[config.mk]
export PLATFORM = asap7
export DESIGN_NAME = shl32_iter_flat
export DESIGN_NICKNAME = d
export VERILOG_FILES = /design/src/rtl/shl_pkg.sv /design/src/rtl/shl32_iter_if.sv /design/src/rtl/shl32_step.sv /design/src/rtl/shl32_iter.sv /design/src/flat_wrapper.sv
export SDC_FILE = /design/constraint.sdc
export NUM_CORES = 1
export LEC_CHECK = 0
export ABC_AREA = 1
export ABC_CLOCK_PERIOD_IN_PS = 520
export BUFFER_PORTS_ARGS = -buffer_cell BUFx2_ASAP7_75t_R
export CAP_MARGIN = 10
export CELL_PAD_IN_SITES_DETAIL_PLACEMENT = 1
export CELL_PAD_IN_SITES_GLOBAL_PLACEMENT = 2
export CORE_ASPECT_RATIO = 1.75
export CORE_MARGIN = 3
export CORE_UTILIZATION = 36
export CORNER = WC
export DETAILED_ROUTE_END_ITERATION = 7
export PLACE_DENSITY_LB_ADDON = 0.1
export REMOVE_ABC_BUFFERS = 1
export SLEW_MARGIN = 10
export SYNTH_ARGS = -nofsm -noshare
export SYNTH_HDL_FRONTEND = slang
export SYNTH_HIERARCHICAL = 1
export SYNTH_MINIMUM_KEEP_SIZE = 0
export SYNTH_SLANG_ARGS = --single-unit
[constraint.sdc]
# times in ps, capacitances in fF
create_clock -name clk -period 520 [get_ports clk]
set_input_delay 26 -clock clk [delete_from_list [all_inputs] [get_ports clk]]
set_output_delay 26 -clock clk [all_outputs]
set_load 10 [all_outputs]
[src/rtl/shl_pkg.sv]
// Shared types and constants for the iterative shift-left unit.
package shl_pkg;

    localparam int SHL_WIDTH   = 32;
    localparam int SHL_CNT_W   = 6;
    localparam int SHL_MAX_CNT = 32;

    typedef enum logic [1:0] {
        ST_IDLE  = 2'd0,
        ST_SHIFT = 2'd1,
        ST_DONE  = 2'd2
    } shl_state_e;

    // Logical shifts past the word width all produce zero, so clamp there;
    // rotates are periodic in the width, so only the low five bits matter.
    function automatic logic [SHL_CNT_W-1:0] shl_count(input logic [SHL_WIDTH-1:0] n,
                                                       input logic rot);
        if (rot)
            return {1'b0, n[4:0]};
        else if (|n[SHL_WIDTH-1:5])
            return SHL_CNT_W'(SHL_MAX_CNT);
        else
            return {1'b0, n[4:0]};
    endfunction

endpackage

[src/rtl/shl32_iter_if.sv]
// Request/response bundle between the control unit (master) and shl32_iter (slave).
interface shl32_iter_if;
    import shl_pkg::*;

    logic                 start;
    logic [SHL_WIDTH-1:0] in;
    logic [SHL_WIDTH-1:0] num_shifts;
    logic                 rotate;
    logic [SHL_WIDTH-1:0] out;
    logic                 busy;
    logic                 done;

    modport master (output start, in, num_shifts, rotate,
                    input  out, busy, done);
    modport slave  (input  start, in, num_shifts, rotate,
                    output out, busy, done);
endinterface

[src/rtl/shl32_step.sv]
// Single-bit left shift / rotate of the work word. Rotate fill exists only
// when SHL_ROTATE_EN is defined; otherwise the fill bit is always zero.
module shl32_step
    import shl_pkg::*;
(
    input  logic [SHL_WIDTH-1:0] value_i,
    input  logic                 mode_i,
    output logic [SHL_WIDTH-1:0] next_o
);

`ifdef SHL_ROTATE_EN
    logic fill;
    assign fill   = mode_i & value_i[SHL_WIDTH-1];
    assign next_o = {value_i[SHL_WIDTH-2:0], fill};
`else
    logic unused_mode;
    assign unused_mode = mode_i;
    assign next_o      = {value_i[SHL_WIDTH-2:0], 1'b0};
`endif

endmodule

[src/rtl/shl32_iter.sv]
// Iterative 32-bit shift-left unit, one bit per clock with a done pulse.
// Rotate-left mode is available only when SHL_ROTATE_EN is defined.
//
// state    | meaning
// ST_IDLE  | waiting for start
// ST_SHIFT | shifting one bit per cycle, busy high
// ST_DONE  | result valid in out, done high for one cycle
module shl32_iter
    import shl_pkg::*;
(
    input  logic         clk,
    input  logic         clr,
    shl32_iter_if.slave  bus
);

    shl_state_e           state_q;
    logic [SHL_WIDTH-1:0] work_q;
    logic [SHL_CNT_W-1:0] cnt_q;
    logic                 mode_q;
    logic [SHL_WIDTH-1:0] out_q;
    logic                 busy_q;
    logic                 done_q;

    logic                 rot_d;
    logic [SHL_CNT_W-1:0] cnt_d;
    logic [SHL_WIDTH-1:0] work_d;

`ifdef SHL_ROTATE_EN
    assign rot_d = bus.rotate;
`else
    logic unused_rotate;
    assign unused_rotate = bus.rotate;
    assign rot_d         = 1'b0;
`endif

    assign cnt_d = shl_count(bus.num_shifts, rot_d);

    shl32_step u_step (
        .value_i (work_q),
        .mode_i  (mode_q),
        .next_o  (work_d)
    );

    always_ff @(posedge clk or negedge clr) begin
        if (!clr) begin
            state_q <= ST_IDLE;
            work_q  <= '0;
            cnt_q   <= '0;
            mode_q  <= 1'b0;
            out_q   <= '0;
            busy_q  <= 1'b0;
            done_q  <= 1'b0;
        end else begin
            done_q <= 1'b0;
            case (state_q)
                ST_IDLE, ST_DONE: begin
                    state_q <= ST_IDLE;
                    if (bus.start) begin
                        work_q <= bus.in;
                        mode_q <= rot_d;
                        cnt_q  <= cnt_d;
                        if (cnt_d == '0) begin
                            out_q   <= bus.in;
                            done_q  <= 1'b1;
                            state_q <= ST_DONE;
                        end else begin
                            busy_q  <= 1'b1;
                            state_q <= ST_SHIFT;
                        end
                    end
                end
                ST_SHIFT: begin
                    work_q <= work_d;
                    cnt_q  <= cnt_q - SHL_CNT_W'(1);
                    if (cnt_q == SHL_CNT_W'(1)) begin
                        out_q   <= work_d;
                        done_q  <= 1'b1;
                        busy_q  <= 1'b0;
                        state_q <= ST_DONE;
                    end
                end
                default: begin
                    state_q <= ST_IDLE;
                    busy_q  <= 1'b0;
                end
            endcase
        end
    end

    assign bus.out  = out_q;
    assign bus.busy = busy_q;
    assign bus.done = done_q;

endmodule

[src/flat_wrapper.sv]
// flat-port wrapper written by rule: the top's interface ports become plain ports
module shl32_iter_flat import shl_pkg::*;
  (clk, clr, bus_start, bus_in, bus_num_shifts, bus_rotate, bus_out, bus_busy, bus_done);
  shl32_iter_if bus_i ();
  input  logic clk;
  input  logic clr;
  input wire logic [$bits(bus_i.start)-1:0] bus_start;
  input wire logic [$bits(bus_i.in)-1:0] bus_in;
  input wire logic [$bits(bus_i.num_shifts)-1:0] bus_num_shifts;
  input wire logic [$bits(bus_i.rotate)-1:0] bus_rotate;
  output wire logic [$bits(bus_i.out)-1:0] bus_out;
  output wire logic [$bits(bus_i.busy)-1:0] bus_busy;
  output wire logic [$bits(bus_i.done)-1:0] bus_done;
  assign bus_i.start = bus_start;
  assign bus_i.in = bus_in;
  assign bus_i.num_shifts = bus_num_shifts;
  assign bus_i.rotate = bus_rotate;
  assign bus_out = bus_i.out;
  assign bus_busy = bus_i.busy;
  assign bus_done = bus_i.done;
  shl32_iter u_core (.clk(clk), .clr(clr), .bus(bus_i));
endmodule
==> qor.yml <==
drt_wl_total_um: 1630
arrival_ps: 535
clock-sinks: 73
die_area_um2: 373
hold_viol_final: 0
finalSetupViolCount: 0
fmax_mhz: 2120
clk_latency_ps: 92
cts_tree: "done"
worst-r2r-setup-slack_ps: 49
timing.rr.end: "u_core/cnt_q[1]"
maxSlewViolCount: 0
grt_max_degree: 66
grt_overflow: 0
core_area_um2: 168
synth_warnings: 34
crit_type: "flop to flop"
nets: 719
ant_nets: 0
cts.reportedPaths.clkPinSlew_ps: 36
ctsResizeCount: 0
cts_buffer_depth: 2
vdd_drop_max_uv: 5060
tightest_slew_ps: 227
post_drt_wl_per_cell_um: 2.09
io_pins: 102
place_inst: 722
rows: 63
p_leak_nw: 665
startpoint: "u_core/state_q[0]"
clockRootBuffer: "BUFx4"
min_period_ps: 471
first_iter_violations: 48
rsz0062_at_grt: "false"
wl_m2_um: 580
m4_length_um: 186
final_cells: 782
cts_made_buffers: 9
timing.max_cap.violations: 0
avgViaCountPerCell: 5.87
grt_usage_pct: 5.35
crit_path_end_kind: "flop"
n_antenna_cell: 0
powerDensity_nw_per_um2: 12400
hpwl_um: 1170
m3WireLength_um: 785
drive_above_1_share_pct: 27.9
die_h_um: 23.4
skew_ps: 6.82
firstDrtPassIters: 3
die_w_um: 15.9
hold_path.class: "input port to async pin"
reg2reg_from: "u_core/state_q[0]"
area_growth_syn_to_layout_pct: 25.1
initial_core_util_pct: 37.1
grt_pass1_wl_um: 2510
worst_slack_ps: 49.3
critPathMaxFanout: 14
syn_area_per_cell_um2: 0.131
routed-via-count: 4593
numPortBuffers: 100
grt_pass1_vias: 4691
drcViolationCount: 0
status: "finished clean"
relSlewSlack_pct: 29.0
gp_congestion: 0.514
crit_path_start_kind: "flop"
syn-instance-count: 474
required_ps: 584
place_ws_ps: 62.5
netlist_area_um2: 62.3
period_share_pct: 90.5
holdWs_ps: 7.82
r2r_cells: 8
htree_levels: 3
==> how the worst max path moves through the flow <==
stage | end | slack (ps) | depth (start not counted)
6_report | u_core/cnt_q[1] | 49 | 8
5_1_grt | u_core/cnt_q[1] | 35 | 8
4_1_cts | u_core/cnt_q[1] | 49 | 8
3_5_place_dp | u_core/bus.out[14] | 62 | 7
3_3_place_gp | u_core/bus.out[14] | 65 | 7
2_1_floorplan | u_core/bus.done | -441 | 7
==> layout by cell type, fill, tap and decap left out <==
master         n
TIEHIx1       73
XOR2x2         1
NAND2x2        2
INVx2          1
BUFx8          2
OAI21x1       99
BUFx3          3
AND2x2         3
AO21x1        71
OA211x2        1
BUFx5          3
AOI22x1        1
AO32x1         1
DFFASRHQNx1   73
BUFx6f         1
NAND3x1        2
NOR2x1        53
AO221x1        2
NAND2x1       12
TIELOx1        1
AND3x1         3
BUFx4          9
OR2x2          2
AOI21x1        3
AND2x4         1
BUFx2        150
AND4x1         1
BUFx10         3
INVx3          1
NOR3x1         1
INVx1         77
==> what timing repair did <==
action,4_1_cts,5_1_grt
hold endpoints to repair,86,1
setup buffers,0,0
hold buffers,43,1
==> critical path, stage by stage (launching register included) <==
cell	delay [ps]
DFFASRHQNx1	119
INVx3	25
NAND2x2	25
BUFx2	83
INVx1	34
BUFx2	44
AO32x1	51
AOI22x1	22
BUFx2	36
==> power by group <==
part,switching (mW),internal [mW],leakage [nW]
Sequential,0.0250,0.233,173
Combinational,0.414,0.194,457
Clock,0.0445,0.0561,36.1
==> layout make-up <==
| class | count | area [um2] |
|---|---|---|
| Clock buffer | 16 | 2.03 |
| Tie cell | 74 | 3.24 |
| Timing Repair Buffer | 155 | 11.5 |
| Multi-Input combinational cell | 259 | 26.3 |
| Tap cell | 126 | 3.67 |
| Sequential cell | 73 | 27.7 |
| Inverter | 79 | 3.50 |
| Fill cell | 1194 | 90.1 |
==> per-layer routing <==
metal,global-route usage [%],share of wire (%),vias up
M1,-,-,1757
M2,10.3,36,2591
M3,10.5,48,196
M4,3.31,11,49
M5,2.10,4.9,0
M6,0,0,0
M7,0,0,-
==> metrics by stage <==
| stage | total power [mW] | TNS [ps] | util, % | area, um2 |
|---|---|---|---|---|
| after floorplan | 0.760 | -18594 | - | 60.8 |
| after CTS | 0.979 | 0 | 46.4 | 77.9 |
| after global routing | 1.01 | 0 | 46.4 | 78.0 |
| after global placement | 0.866 | 0 | 43.3 | 72.8 |
| final | 0.967 | 0 | 46.4 | 78.0 |
| after detailed placement | 0.872 | 0 | 43.3 | 72.8 |
==> registers in the layout, summed over array words and instances, names as in the netlist <==
signal,cells
u_core/work_q,31
u_core/bus.done,1
u_core/state_q,2
u_core/bus.out,32
u_core/cnt_q,6
u_core/bus.busy,1
(Power assumes the default switching activity.)
